<file path="src/rtl/nfc_page_wbuf.sv">
// rtl/nfc_page_wbuf.sv - ping-pong NAND page write buffer into dual-port RAM port A; NFC_WBUF_PACK_EN enables byte-pair packing
module nfc_page_wbuf #(
    parameter int          PAGE_BYTES = 4608,
    parameter logic [12:0] BANK1_BASE = 13'd2304
) (
    input  logic        clk,
    input  logic        rst_n,
    input  logic        byte_vld,
    input  logic [7:0]  byte_data,
    input  logic        byte_last,
    output logic        byte_rdy,
    output logic [12:0] dpram_addra,
    output logic        dpram_cena,
    output logic [1:0]  dpram_wena,
    output logic [15:0] dpram_dina,
    output logic [1:0]  buf_full,
    output logic [12:0] buf_len0,
    output logic [12:0] buf_len1,
    output logic [1:0]  buf_trunc,
    input  logic [1:0]  buf_free
);

    localparam logic [12:0] PAGE_LIMIT = 13'(PAGE_BYTES);

    typedef enum logic [1:0] {
        ST_WAIT  = 2'd0,
        ST_FILL  = 2'd1,
        ST_CLOSE = 2'd2
    } state_t;

    state_t      state;
    logic        bank;
    logic [12:0] byte_cnt;
    logic        close_trunc;

    logic        accept;
    logic [12:0] cnt_inc;
    logic        page_end;
    logic [12:0] cur_base;
    logic [12:0] wr_addr;
    logic [1:0]  freed;
    logic [1:0]  full_after_free;
    logic        cur_bank_free;
    logic        next_bank_free;
    logic [1:0]  close_set;

`ifdef NFC_WBUF_PACK_EN
    logic [7:0]  pack_byte;
`endif

    // Acceptance, page-end detection, addressing and bank availability after this cycle's releases
    always_comb begin
        accept          = byte_vld & byte_rdy;
        cnt_inc         = byte_cnt + 13'd1;
        page_end        = byte_last | (cnt_inc == PAGE_LIMIT);
        cur_base        = bank ? BANK1_BASE : 13'd0;
        wr_addr         = cur_base + {1'b0, byte_cnt[12:1]};
        freed           = buf_free & buf_full;
        full_after_free = buf_full & ~freed;
        cur_bank_free   = ~full_after_free[bank];
        next_bank_free  = ~full_after_free[~bank];
        close_set       = 2'b00;
        if (state == ST_CLOSE) begin
            close_set = bank ? 2'b10 : 2'b01;
        end
    end

    // Write FSM: waits for the current bank, fills it, then spends one cycle closing it
    always_ff @(posedge clk or negedge rst_n) begin
        if (!rst_n) begin
            state       <= ST_WAIT;
            byte_rdy    <= 1'b0;
            bank        <= 1'b0;
            byte_cnt    <= 13'd0;
            close_trunc <= 1'b0;
        end else begin
            case (state)
                ST_WAIT: begin
                    if (cur_bank_free) begin
                        state    <= ST_FILL;
                        byte_rdy <= 1'b1;
                    end
                end
                ST_FILL: begin
                    if (accept) begin
                        byte_cnt <= cnt_inc;
                        if (page_end) begin
                            state       <= ST_CLOSE;
                            byte_rdy    <= 1'b0;
                            close_trunc <= ~byte_last;
                        end
                    end
                end
                ST_CLOSE: begin
                    bank     <= ~bank;
                    byte_cnt <= 13'd0;
                    if (next_bank_free) begin
                        state    <= ST_FILL;
                        byte_rdy <= 1'b1;
                    end else begin
                        state    <= ST_WAIT;
                        byte_rdy <= 1'b0;
                    end
                end
                default: begin
                    state    <= ST_WAIT;
                    byte_rdy <= 1'b0;
                end
            endcase
        end
    end

    // RAM port A: one-cycle write strobe for each accepted byte (or byte pair when packing)
    always_ff @(posedge clk or negedge rst_n) begin
        if (!rst_n) begin
            dpram_cena  <= 1'b1;
            dpram_wena  <= 2'b11;
            dpram_addra <= 13'd0;
            dpram_dina  <= 16'd0;
`ifdef NFC_WBUF_PACK_EN
            pack_byte   <= 8'd0;
`endif
        end else begin
            dpram_cena <= 1'b1;
            dpram_wena <= 2'b11;
            if (state == ST_FILL && accept) begin
`ifdef NFC_WBUF_PACK_EN
                if (byte_cnt[0]) begin
                    dpram_cena  <= 1'b0;
                    dpram_wena  <= 2'b00;
                    dpram_addra <= wr_addr;
                    dpram_dina  <= {byte_data, pack_byte};
                end else begin
                    pack_byte <= byte_data;
                end
`else
                dpram_cena  <= 1'b0;
                dpram_wena  <= byte_cnt[0] ? 2'b01 : 2'b10;
                dpram_addra <= wr_addr;
                dpram_dina  <= {byte_data, byte_data};
`endif
            end
`ifdef NFC_WBUF_PACK_EN
            else if (state == ST_CLOSE && byte_cnt[0]) begin
                dpram_cena  <= 1'b0;
                dpram_wena  <= 2'b10;
                dpram_addra <= wr_addr;
                dpram_dina  <= {8'h00, pack_byte};
            end
`endif
        end
    end

    // Bank status: release on consumer pulse, mark full with length and truncation on close
    always_ff @(posedge clk or negedge rst_n) begin
        if (!rst_n) begin
            buf_full  <= 2'b00;
            buf_trunc <= 2'b00;
            buf_len0  <= 13'd0;
            buf_len1  <= 13'd0;
        end else begin
            buf_full  <= full_after_free | close_set;
            buf_trunc <= (buf_trunc & ~freed & ~close_set) | (close_trunc ? close_set : 2'b00);
            if (state == ST_CLOSE) begin
                if (bank) begin
                    buf_len1 <= byte_cnt;
                end else begin
                    buf_len0 <= byte_cnt;
                end
            end
        end
    end

endmodule

</file>
<file path="config.mk">
export PLATFORM = ihp-sg13g2
export DESIGN_NAME = nfc_page_wbuf
export DESIGN_NICKNAME = d
export VERILOG_FILES = /design/src/rtl/nfc_page_wbuf.sv
export SDC_FILE = /design/constraint.sdc
export NUM_CORES = 1
export LEC_CHECK = 0
export BUFFER_PORTS_ARGS = -buffer_cell sg13g2_buf_2
export CELL_PAD_IN_SITES_DETAIL_PLACEMENT = 0
export CELL_PAD_IN_SITES_GLOBAL_PLACEMENT = 2
export CORE_ASPECT_RATIO = 2
export CORE_MARGIN = 20
export CORE_UTILIZATION = 40
export DETAILED_ROUTE_END_ITERATION = 16
export PLACE_DENSITY = 0.89
export SLEW_MARGIN = 30
export SYNTH_ARGS = -nofsm -noshare
export SYNTH_HDL_FRONTEND = slang
export SYNTH_SLANG_ARGS = --single-unit
</file>
<file path="constraint.sdc">
create_clock -name clk -period 1.5 [get_ports clk]
set_input_delay 0.45 -clock clk [delete_from_list [all_inputs] [get_ports clk]]
set_output_delay 0.45 -clock clk [all_outputs]
set_load 0.01 [all_outputs]
</file>
# ---- After elaboration in Yosys (flattened, before gate mapping)
# Cells that the tools add are included.
dict set report totals {
  ff_bits 80
  input_bits 14
  wordCells 66
}
dict set report classes {
  n_addsub 2
  order_cmp 2
  n_eq_ne 6
  muxes 23
  n_bitwise 12
  reduce_logical 8
}
# operator count
set op_table {}
lappend op_table {{$pmux 13 s2} 1}
lappend op_table {{$mux 2} 8}
lappend op_table {{$add 12x12->13} 1}
lappend op_table {{$add 13x1->13 const B} 1}
lappend op_table {{$eq 13x13->1 const B} 1}
lappend op_table {{$mux 13} 1}
lappend op_table {{$mux 12} 1}
lappend op_table {{$mux 1} 10}
lappend op_table {{$and 2x2->2} 4}
lappend op_table {{$ne 2x2->1 const B} 3}
lappend op_table {{$pmux 2 s3} 1}
lappend op_table {{$reduce_and 2->1} 3}
lappend op_table {{$reduce_and 3->1} 2}
lappend op_table {{$lt 1x2->1 const B} 2}
lappend op_table {{$not 2->2} 2}
lappend op_table {{$or 2x2->2} 2}
lappend op_table {{$pmux 1 s3} 1}
lappend op_table {{$eq 2x1->1 const B} 1}
lappend op_table {{$eq 2x2->1 const B} 1}
lappend op_table {{$logic_not 2->1} 1}
lappend op_table {{$not 1->1} 2}
lappend op_table {{$reduce_bool 2->1} 1}
lappend op_table {{$and 1x1->1} 1}
lappend op_table {{$logic_and 1x1->1} 1}
lappend op_table {{$or 1x1->1} 1}

# ---- Logic depth before layout (Yosys ltp)
# Gate-level depths: netlist of the first run.
dict set report depth {
  ltp_word 7
  mapped_depth 6
  ltp_nobuf 4
}

# ---- Worst setup path after synthesis of the first run
# OpenSTA, ideal clock, no wires.
dict set report synth_path {
  path_type {input to register}
  start {in byte_vld}
  end {reg dpram_addra[2]}
  setup_time_ps 123
  t_arrival_ps 1031
  slack_ps 346
  cell_stages 5
  n_path_buf 3
  cell_sequence {nand3b_1 > buf_4 > buf_2 > buf_4 > mux2_2}
}
dict set report synth_via {
  elab_chain_len 2
}
# item line_no
set synth_lines {}
lappend synth_lines {{from (decl)} 8} ;# input logic byte_vld,
lappend synth_lines {{$and 1x1->1} 53} ;# accept = byte_vld & byte_rdy;
lappend synth_lines {{$logic_and 1x1->1} 126} ;# if (state == ST_FILL && accept) begin
lappend synth_lines {{to (signal assigned)} 139} ;# dpram_addra <= wr_addr;
lappend synth_lines {{to (decl)} 12} ;# output logic [12:0] dpram_addra,
# Every way passes these cells.
# A chain may end at the register's enable or synchronous reset.

# ---- Final worst setup path of the first run
dict set report layout_path {
  start {reg byte_cnt[3]}
  end {reg byte_cnt[12]}
}
dict set report layout_via {
  elab_chain_len 3
}
# item line_no
set layout_lines {}
lappend layout_lines {{from (decl)} 33} ;# logic [12:0] byte_cnt;
lappend layout_lines {{from (signal assigned)} 86} ;# byte_cnt <= cnt_inc;
lappend layout_lines {{$add 13x1->13} 54} ;# cnt_inc = byte_cnt + 13'd1;
lappend layout_lines {{$mux 13} 85} ;# if (accept) begin
lappend layout_lines {{$pmux 13 s2} 77} ;# case (state)
# Every way passes these cells. The select of a mux whose other input is x is not followed.

==> impl_summary.txt, run 1 <==
----------------------------------------------------
[Run status]
  Status ... complete, but fails checks
  Violations in the final reports ... max-fanout violations

[Die]
  Io pins ... 77
  Core Area ... ~13000 um^2
  Starting density of the core ... 41.84%
  Die Span X ... 122.6 um
  Area enclosed by the die boundary ... around 25000 um^2
  # rows ... 42
  Number of well taps ... 0
  Floorplan die height ... 205.1 um

[CTS]
  Number of levels in the clock H-tree ... 4
  Worst skew pair latency ... 290 ps
  CTS Hold Buffers Added ... 0
  Library cell used as clock root buffer ... sg13g2_buf_8
  Post-CTS repair timing setup buffer count ... 0
  Count of clock tree sinks ... 71
  Clock tree from TritonCTS ... done
  Clock transition time at the flip-flop clock pins of the worst setup and hold paths ... 30 ps
  Number of instances resized during post-cts repair ... 0
  Cts bufs inserted ... 17
  Maximum buffer depth of the clock tree ... 2

[Yosys]
  Total of warnings raised by yosys ... 1
  Most area-hungry cell type in the Yosys netlist ... sg13g2_dfrbpq_1
  Count of distinct cell types in the synthesized netlist ... 28
  Cell count after synthesis ... 254
  Nets in the synthesized netlist ... 268
  Register bit count reported by yosys ... 71
  Synth Cell Area ... between 5000 and 6000 um^2
  Avg Synthesized Cell Area ... 21.47 um^2
  Area share of the largest cell type after synthesis ... a little under two thirds
  Top cells by area, synth ... sg13g2_dfrbpq_1, sg13g2_mux2_1, sg13g2_nand2_1
  Share of synthesized area occupied by flip-flops and latches ... 63.79%
  Dominant synthesized flop cell ... sg13g2_dfrbpq_1

[STA]
  Clock period minus worst slack ... 1207 ps
  Post-route clock skew ... 4.629 ps
  Slew Limit Headroom ... 86.17%
  Worst hold slack across all endpoints ... 283.8 ps
  Worst-Margin Slew ... 346.9 ps
  TNS Setup ... 0 ps
  Fin. Hold Viols ... 0
  Slew Limit Fails ... 0
  Peak Freq ... 828.3 MHz
  Max-fanout violation count ... 1
  Setup Viol. Count Final ... 0
  Setup repair after global routing missed its margin ... false
  Portion of the clock cycle consumed by the worst path in the final layout ... 80.49%

[Worst setup path]
  Setup slack on the worst flop-to-flop path ... 290 ps
  Crit end category ... flip-flop
  Max Fanout on Critical Path ... 7
  Arr. time, crit path ... between 1000 and 1500 ps
  Source of the worst register-to-register timing path ... byte_cnt[3]
  Cell-by-cell listing of the critical path ... nand4_1 > buf_1 > nor4_1 > a21oi_1 > nor2b_1
  Startpoint-to-endpoint class of the critical path ... flip-flop to flip-flop
  Worst path slowest cell ... sg13g2_dfrbpq_1
  Path depth of the worst reg2reg path ... 5
  RR Endpoint ... byte_cnt[12]
  Delay of the slowest cell on the worst path ... 240 ps
  Required @ worst endpoint ... between 1500 and 2000 ps
  Type of origin of the critical path ... flip-flop

[Global routing]
  Number of global-route vias before repair ... 2274
  Number of antenna violations at the first check in global routing ... 0
  Global-route usage over all layers ... 5.821%
  Total congestion overflow ... 0
  Largest net degree at the start of global routing ... 17
  First-pass GRT wire length ... 15710 um

[Placement]
  RePlAce Congestion ... 0.5673
  Dpl hpwl ... 8242 um
  Cell count after placement ... 345
  Count of input and output buffers ... 76

[Power]
  Areal power density over the cells ... 895.4 nW/um^2
  Worst-case vdd ir drop ... around 5 mV
  Overall power ... around 6.3 mW
  Leakage power of the design ... 425.6 nW

[Drt]
  Initial detailed-routing violation count ... 107
  Routed Wire Length ... 10140 um
  Total via count in the routed design ... about 2100
  Routed vias/inst ... 5.695
  Residual antenna-violating net count after detailed routing ... 0
  DRC violations left ... 0
  Number of iterations in the first detailed-routing pass ... 4
  Average routed wire per standard cell ... 27.33 um

[Layout]
  Register area ... 3478 um^2
  Net total in the final layout ... 378
  Number of antenna cells inserted ... 0
  Ratio of cells with drive above 1 in the final layout ... 27.49%
  Multi-input gate area in the final layout ... 1706 um^2
  Area Growth Syn to Fin ... 28.75%
  Final core utilization ... between 50% and 60%
  Post-layout instance count excluding filler cells ... 371
  Filler cell count in the final layout ... 708

[Job]
  Maximum capacitance violations ... 0

[Worst hold path]
  Startpoint of the tightest hold check path ... buf_len1[0]
  Capture endpoint of the worst hold path ... buf_len1[0]
  Tightest Hold Check Type ... flip-flop to flip-flop
  Hold depth ... 2

----------------------------------------------------
[worst max path at each step]
stage	slack, ps	cells after the start	startpoint	end
after floorplan	350	5	byte_vld	dpram_addra[2]
after global placement	110	6	byte_vld	dpram_dina[7]
after detailed placement	80	6	byte_vld	dpram_dina[7]
after CTS	280	5	byte_cnt[1]	byte_cnt[12]
after global routing	170	5	byte_cnt[1]	byte_cnt[12]
final	290	5	byte_cnt[3]	byte_cnt[12]
[cells by family after synthesis]
group,Yosys count,synth area share [%]
AO/OA/AOI/OAI,28,4.858
buffers and inverters,33,4.925
flip-flops,71,63.79
XOR/XNOR,14,3.727
multiplexers,33,11.08
AND/OR/NAND/NOR,75,11.61
[worst max-delay path, delay by kind of cell, from the launching register on]
kind | cells | cell delay (ps)
AOI/OAI and AO/OA | 1 | 120
buffers and inverters | 1 | 180
DFF | 1 | 240
and+or+nand+nor | 3 | 540
[cell usage in the layout, fill, tap and decap left out, types with 3 or more instances in the layout]
| cell | synthesis | routed |
|---|---|---|
| sg13g2_buf_2 | 7 | 79 |
| sg13g2_dfrbpq_1 | 71 | 71 |
| sg13g2_buf_1 | 10 | 32 |
| sg13g2_mux2_1 | 30 | 30 |
| sg13g2_nand2_1 | 29 | 29 |
| sg13g2_inv_1 | 12 | 21 |
| sg13g2_o21ai_1 | 21 | 21 |
| sg13g2_buf_16 | 0 | 16 |
| sg13g2_nor2_1 | 15 | 15 |
| sg13g2_xnor2_1 | 11 | 11 |
| sg13g2_nand3_1 | 7 | 7 |
| sg13g2_nand2b_1 | 6 | 6 |
| sg13g2_nor3_1 | 4 | 4 |
| sg13g2_a21oi_1 | 4 | 4 |
| sg13g2_mux2_2 | 3 | 3 |
| sg13g2_nor4_1 | 3 | 3 |
| sg13g2_and2_1 | 3 | 3 |
| sg13g2_xor2_1 | 3 | 3 |
[layout make-up]
class / instances / share of cell area (%)
flip-flops and latches: 71 / 49.55
multi-input cells: 150 / 24.30
repair buffers: 112 / 13.85
clock buffers: 17 / 10.67
inverters: 12 / 0.9305
clock inverters: 9 / 0.6979
[flip-flops by register name, summed over array words and instances (netlist names)]
register and count:
state 2, close_trunc 1, dpram_dina 8, buf_trunc 2
bank 1, byte_cnt 13, dpram_addra 13, buf_len0 13
buf_full 2, buf_len1 13, dpram_cena 1, dpram_wena 2
[stage by stage]
stage,cell area (um^2),setup slack [ps]
global placement,6222,114.1
detailed placement,6222,78.34
floorplan,5452,346.3
CTS,7020,282.5
global route,7020,173.3
finish,7020,292.7
[where the power goes]
group | switching [mW] | internal [mW]
combinational | 0.364 | 0.409
clock | 0.620 | 1.61
sequential | 0.190 | 3.09
total | 1.17 | 5.11
[cell usage after synthesis, types with 2 or more instances]
library cell	count
sg13g2_a21oi_1	4
sg13g2_and2_1	3
sg13g2_buf_1	10
sg13g2_buf_2	7
sg13g2_buf_4	3
sg13g2_dfrbpq_1	71
sg13g2_inv_1	12
sg13g2_mux2_1	30
sg13g2_mux2_2	3
sg13g2_nand2_1	29
sg13g2_nand2b_1	6
sg13g2_nand3_1	7
sg13g2_nand4_1	2
sg13g2_nor2_1	15
sg13g2_nor2b_1	2
sg13g2_nor3_1	4
sg13g2_nor4_1	3
sg13g2_o21ai_1	21
sg13g2_xnor2_1	11
sg13g2_xor2_1	3
[per-layer routing]
metal	wire [um]	GRT usage (%)	share of wire, %
Metal5	0	0	0
Metal4	123	0	1.2
Metal3	4293	8.458	42
Metal2	5723	15.83	56
No activity file was read; power rests on OpenSTA's default activity.
==> run 2: changes to the inputs <==
Settings changed: CORE_UTILIZATION 40 to 33, PLACE_DENSITY 0.89 to 0.78.
Clock period 1.5 ns to 1.11 ns, I/O delays scaled along.
==> impl_summary.txt, run 2 (same netlist as run 1, synthesis figures left out) <==
----------------------------------------------------
[Die]
  Number of well taps ... 0
  Io pins ... 77
  # rows ... 47
  Starting density of the core ... 33.83%
  Floorplan die height ... between 200 and 250 um
  Die Span X ... approximately 130 um
  Core Area ... 16120 um^2
  Area enclosed by the die boundary ... 29030 um^2

[Run status]
  Violations in the final reports ... max-fanout violations
  Status ... complete, but fails checks

[Worst setup path]
  Delay of the slowest cell on the worst path ... ~200 ps
  Arr. time, crit path ... 1220 ps
  Max Fanout on Critical Path ... 5
  Largest delay share family, worst path ... simple AND/OR/NAND/NOR gates
  Count of buffering cells on the critical path with inverters included ... 2
  Crit end category ... flip-flop
  Type of origin of the critical path ... flip-flop
  Startpoint-to-endpoint class of the critical path ... flip-flop to flip-flop
  Required @ worst endpoint ... between 1000 and 1500 ps
  Cell-by-cell listing of the critical path ... nand4_1 > buf_2 > buf_1 > nor4_1 > xnor2_1 > nor2_1
  Worst path slowest cell ... sg13g2_dfrbpq_1

[Drt]
  Routed vias/inst ... 5.578
  Wire length on Metal2 ... about 6500 um
  DRC violations left ... 0
  Number of iterations in the first detailed-routing pass ... 4
  Metal4 layer wire length in the routed design ... 36 um
  Residual antenna-violating net count after detailed routing ... 0
  Average routed wire per standard cell ... roughly 29 um
  Metal3 wire length ... 4622 um
  Initial detailed-routing violation count ... 106
  Routed Wire Length ... 11180 um
  Total via count in the routed design ... 2181

[CTS]
  Maximum buffer depth of the clock tree ... 2
  Cts bufs inserted ... 17
  CTS Hold Buffers Added ... 0
  Count of clock tree sinks ... 71
  Post-CTS repair timing setup buffer count ... 0
  Library cell used as clock root buffer ... sg13g2_buf_8
  Clock transition time at the flip-flop clock pins of the worst setup and hold paths ... approximately 30 ps
  Clock tree from TritonCTS ... done
  Number of levels in the clock H-tree ... 4
  Worst skew pair latency ... 300 ps

[Power]
  Areal power density over the cells ... around 1200 nW/um^2
  Worst-case vdd ir drop ... 5.201 mV
  Overall power ... 8.627 mW
  Leakage power of the design ... 600.9 nW

[Layout]
  Non-Filler Cell Area, Final ... 7278 um^2
  Number of antenna cells inserted ... 0
  Area Growth Syn to Fin ... 33.48%
  Post-layout instance count excluding filler cells ... 391
  Ratio of cells with drive above 1 in the final layout ... 30.18%
  Most common cell after layout, fill and taps aside ... sg13g2_buf_2
  Filler cell count in the final layout ... 977
  Net total in the final layout ... just under 400
  Most used cells in the layout excluding fill and tap cells ... sg13g2_buf_2, sg13g2_dfrbpq_1, sg13g2_buf_1

[Placement]
  Cell count after placement ... 365
  Dpl hpwl ... 8844 um
  Count of input and output buffers ... 76
  Placed Instance Area ... roughly 6500 um^2
  RePlAce Congestion ... approximately 0.54

[STA]
  Setup Viol. Count Final ... 0
  Clock period minus worst slack ... between 1000 and 1500 ps
  Setup repair after global routing missed its margin ... false
  Portion of the clock cycle consumed by the worst path in the final layout ... 93.86%
  Peak Freq ... 959.9 MHz
  Max-fanout violation count ... 1
  Slew Limit Headroom ... 91.12%
  Post-route clock skew ... 9.106 ps
  Worst-Margin Slew ... around 220 ps
  Slew Limit Fails ... 0
  Fin. Hold Viols ... 0

[Global routing]
  Number of antenna violations at the first check in global routing ... 0
  Total congestion overflow ... 0
  Number of global-route vias before repair ... between 2000 and 2500
  Global-route usage over all layers ... roughly 5.5%
  Largest net degree at the start of global routing ... 17
  First-pass GRT wire length ... approximately 17000 um

[Worst hold path]
  Tightest Hold Check Type ... primary input to flip-flop

[Job]
  Maximum capacitance violations ... 0

----------------------------------------------------
-- run 2: path summary, 6_finish.rpt --
kind | cells after the start | startpoint | endpoint | slack [ps]
max | 6 | byte_cnt[1] | byte_cnt[7] | 70
min | 2 | byte_last | close_trunc | 200
max reg2reg | 6 | byte_cnt[1] | byte_cnt[7] | 70
min reg2reg | 2 | buf_len1[0] | buf_len1[0] | 280
max in group asynchronous | 4 | rst_n | dpram_addra[2] | 360
min in group asynchronous | 1 | rst_n | buf_len1[5] | 290
-- run 2: routing by layer --
layer   track usage [%]  share of wire (%)
Metal2            15.32                 58
Metal3            7.738                 41
Metal4          0.06590               0.32
Metal5                0                  0
-- run 2: final cells by class --
type / count / area (um^2) / area share [%]
Clock buffer: 17 / 749.3 / 10.30
Clock inverter: 9 / 48.99 / 0.6731
Inverter: 12 / 65.32 / 0.8975
Multi-Input combinational cell: 150 / 1716 / 23.59
Sequential cell: 71 / 3478 / 47.79
Timing Repair Buffer: 132 / 1219 / 16.75
-- run 2: worst register-to-register path: cells and delay by family, from the launching register on --
family                    cells  stage delay (ps)
xor gates and xnor gates      1              130
buffers and inverters         2              250
DFF                           1              200
and+or+nand+nor               3              360
-- run 2: power by group --
group	internal [mW]	switching, mW
Clock	2.18	0.888
Sequential	4.18	0.195
Combinational	0.607	0.581
Total	6.96	1.66
-- run 2: metrics by stage --
| stage | setup TNS, ps | hold slack (ps) | worst slack (ps) | util, % |
|---|---|---|---|---|
| finish | 0 | 200.6 | 68.19 | 45.15 |
| detailed placement | -715.1 | 276.0 | -57.90 | 40.12 |
| floorplan | 0 | 262.3 | 73.34 | - |
| CTS | 0 | 193.1 | 29.27 | 45.07 |
| global route | 0 | 194.8 | 9.157 | 45.15 |
| global placement | -401.9 | 272.3 | -36.30 | 40.08 |
-- run 2: what timing repair did --
item,4_1_cts,5_1_grt
endpoints found under the setup margin,0,4
resized for setup,0,2
endpoints found under the hold margin,0,0
==> run 3: changes to the inputs <==
Settings changed: CELL_PAD_IN_SITES_DETAIL_PLACEMENT 0 to 1, CELL_PAD_IN_SITES_GLOBAL_PLACEMENT 2 to 1, CORE_UTILIZATION 33 to 39, PLACE_DENSITY 0.78 to 0.79.
==> impl_summary.txt, run 3 (same netlist as run 1, synthesis figures left out) <==
----------------------------------------------------
[Placement]
  Placed Instance Area ... 6450 um^2
  Cell count after placement ... 366
  RePlAce Congestion ... 0.5558
  Dpl hpwl ... 9289 um
  Placement Setup Slack ... -99.05 ps
  Count of input and output buffers ... 76

[Power]
  Areal power density over the cells ... 1188 nW/um^2
  Leakage power of the design ... between 400 and 500 nW
  Overall power ... 8.663 mW
  Net switching power ... between 1.5 and 2 mW
  Relative contribution of sequential cells to total power ... 50.8%
  Clock network fraction of total power ... 35.2%
  Switching portion of total power ... 19.59%
  Worst-case vdd ir drop ... approximately 6.6 mV
  Internal portion of total power ... 6.965 mW
  Share of total power in combinational logic ... between 10% and 20%

[Worst setup path]
  Crit end category ... flip-flop
  Arr. time, crit path ... 1240 ps
  Max Fanout on Critical Path ... 8
  Top cell by count, worst path ... sg13g2_buf_2
  Required @ worst endpoint ... 1280 ps
  Largest delay share family, worst path ... simple AND/OR/NAND/NOR gates
  Type of origin of the critical path ... flip-flop
  Cell-by-cell listing of the critical path ... nand3b_1 > buf_2 > buf_2 > nor3_1 > xnor2_1 > nor2_1
  Count of buffering cells on the critical path with inverters included ... 2
  Startpoint-to-endpoint class of the critical path ... flip-flop to flip-flop
  Delay of the slowest cell on the worst path ... around 200 ps
  Worst path slowest cell ... sg13g2_dfrbpq_1

[Die]
  Die Span X ... 123.6 um
  # rows ... between 40 and 50
  Floorplan die height ... 207.2 um
  Io pins ... slightly below 80
  Starting density of the core ... approximately 40%
  Number of well taps ... 0
  Core Area ... 13500 um^2
  Area enclosed by the die boundary ... roughly 26000 um^2

[Drt]
  Number of iterations in the first detailed-routing pass ... 5
  Residual antenna-violating net count after detailed routing ... 0
  Initial detailed-routing violation count ... 62
  Routed vias/inst ... ~5.7
  DRC violations left ... 0
  Routed Wire Length ... 12000 um
  Total via count in the routed design ... around 2200
  Average routed wire per standard cell ... 30.52 um

[CTS]
  Library cell used as clock root buffer ... sg13g2_buf_8
  Worst skew pair latency ... 290 ps
  Count of clock tree sinks ... 71
  Cts bufs inserted ... 17
  Clock transition time at the flip-flop clock pins of the worst setup and hold paths ... 30 ps
  Clock tree from TritonCTS ... done
  CTS Hold Buffers Added ... 0
  Maximum buffer depth of the clock tree ... 2
  Number of levels in the clock H-tree ... 4

[Layout]
  Non-Filler Cell Area, Final ... 7290 um^2
  Net total in the final layout ... 400
  Post-layout instance count excluding filler cells ... 393
  Final core utilization ... 54.01%
  Most used cells in the layout excluding fill and tap cells ... sg13g2_buf_2, sg13g2_dfrbpq_1, sg13g2_buf_1
  Ratio of cells with drive above 1 in the final layout ... 30.03%
  Area Growth Syn to Fin ... 33.71%
  Number of antenna cells inserted ... 0
  Most common cell after layout, fill and taps aside ... sg13g2_buf_2

[STA]
  Worst hold slack across all endpoints ... around 200 ps
  Fin. Hold Viols ... 0
  TNS Setup ... 0 ps
  Max-fanout violation count ... 1
  Setup Viol. Count Final ... 0
  Slew Limit Headroom ... approximately nine tenths
  Clock period minus worst slack ... 1068 ps
  Post-layout worst setup margin ... 42.15 ps
  Peak Freq ... between 900 and 1000 MHz
  Setup repair after global routing missed its margin ... true
  Slew Limit Fails ... 0
  Portion of the clock cycle consumed by the worst path in the final layout ... 96.20%
  Post-route clock skew ... approximately 10 ps
  Worst-Margin Slew ... ~210 ps

[Job]
  Maximum capacitance violations ... 0

[Global routing]
  Number of antenna violations at the first check in global routing ... 0
  First-pass GRT wire length ... 17910 um
  Largest net degree at the start of global routing ... 17
  Global-route usage over all layers ... around 6.7%
  Total congestion overflow ... 0
  Number of global-route vias before repair ... around 2400

[Run status]
  Status ... complete, but fails checks
  Violations in the final reports ... max-fanout violations

[Worst hold path]
  Tightest Hold Check Type ... primary input to flip-flop

----------------------------------------------------
[run 3: path summary, 6_finish.rpt]
check                             from          end  slack (ps)  cells past startpoint
hold / removal               byte_last  close_trunc         200                      2
setup reg to reg              state[0]  byte_cnt[6]          40                      6
min in group asynchronous        rst_n  byte_cnt[5]         390                      2
hold reg to reg            buf_len1[6]  buf_len1[6]         280                      2
setup / recovery              state[0]  byte_cnt[6]          40                      6
max in group asynchronous        rst_n  buf_full[0]         480                      3
[run 3: routing by layer]
metal | global-route usage, % | wire length [um] | up-vias
Metal3 | 8.396 | 4474 | 40
Metal4 | 0 | 247 | 0
Metal5 | 0 | 0 | -
Metal1 | - | - | 1181
Metal2 | 19.85 | 7273 | 1008
[run 3: power by group through the flow]
stage / combinational, mW / clock, mW / sequential [mW]
floorplan: 0.513 / 0 / 4.47
global placement: 1.18 / 0 / 4.41
detailed placement: 1.22 / 0 / 4.43
CTS: 1.24 / 3.11 / 4.40
global route: 1.33 / 3.20 / 4.45
finish: 1.21 / 3.05 / 4.40
[run 3: layout make-up]
type / count / area (um^2)
clock buffer: 17 / 749.3
clock inverter: 9 / 48.99
fill: 852 / 6207
inverter: 12 / 65.32
multi-input combinational: 150 / 1735
sequential: 71 / 3480
timing repair buffer: 134 / 1212
[run 3: repair_timing]
action                     in CTS  in global routing
pin swaps                       2                  5
resized for setup               0                  6
setup endpoints to repair       3                  9
setup buffers                   1                  0
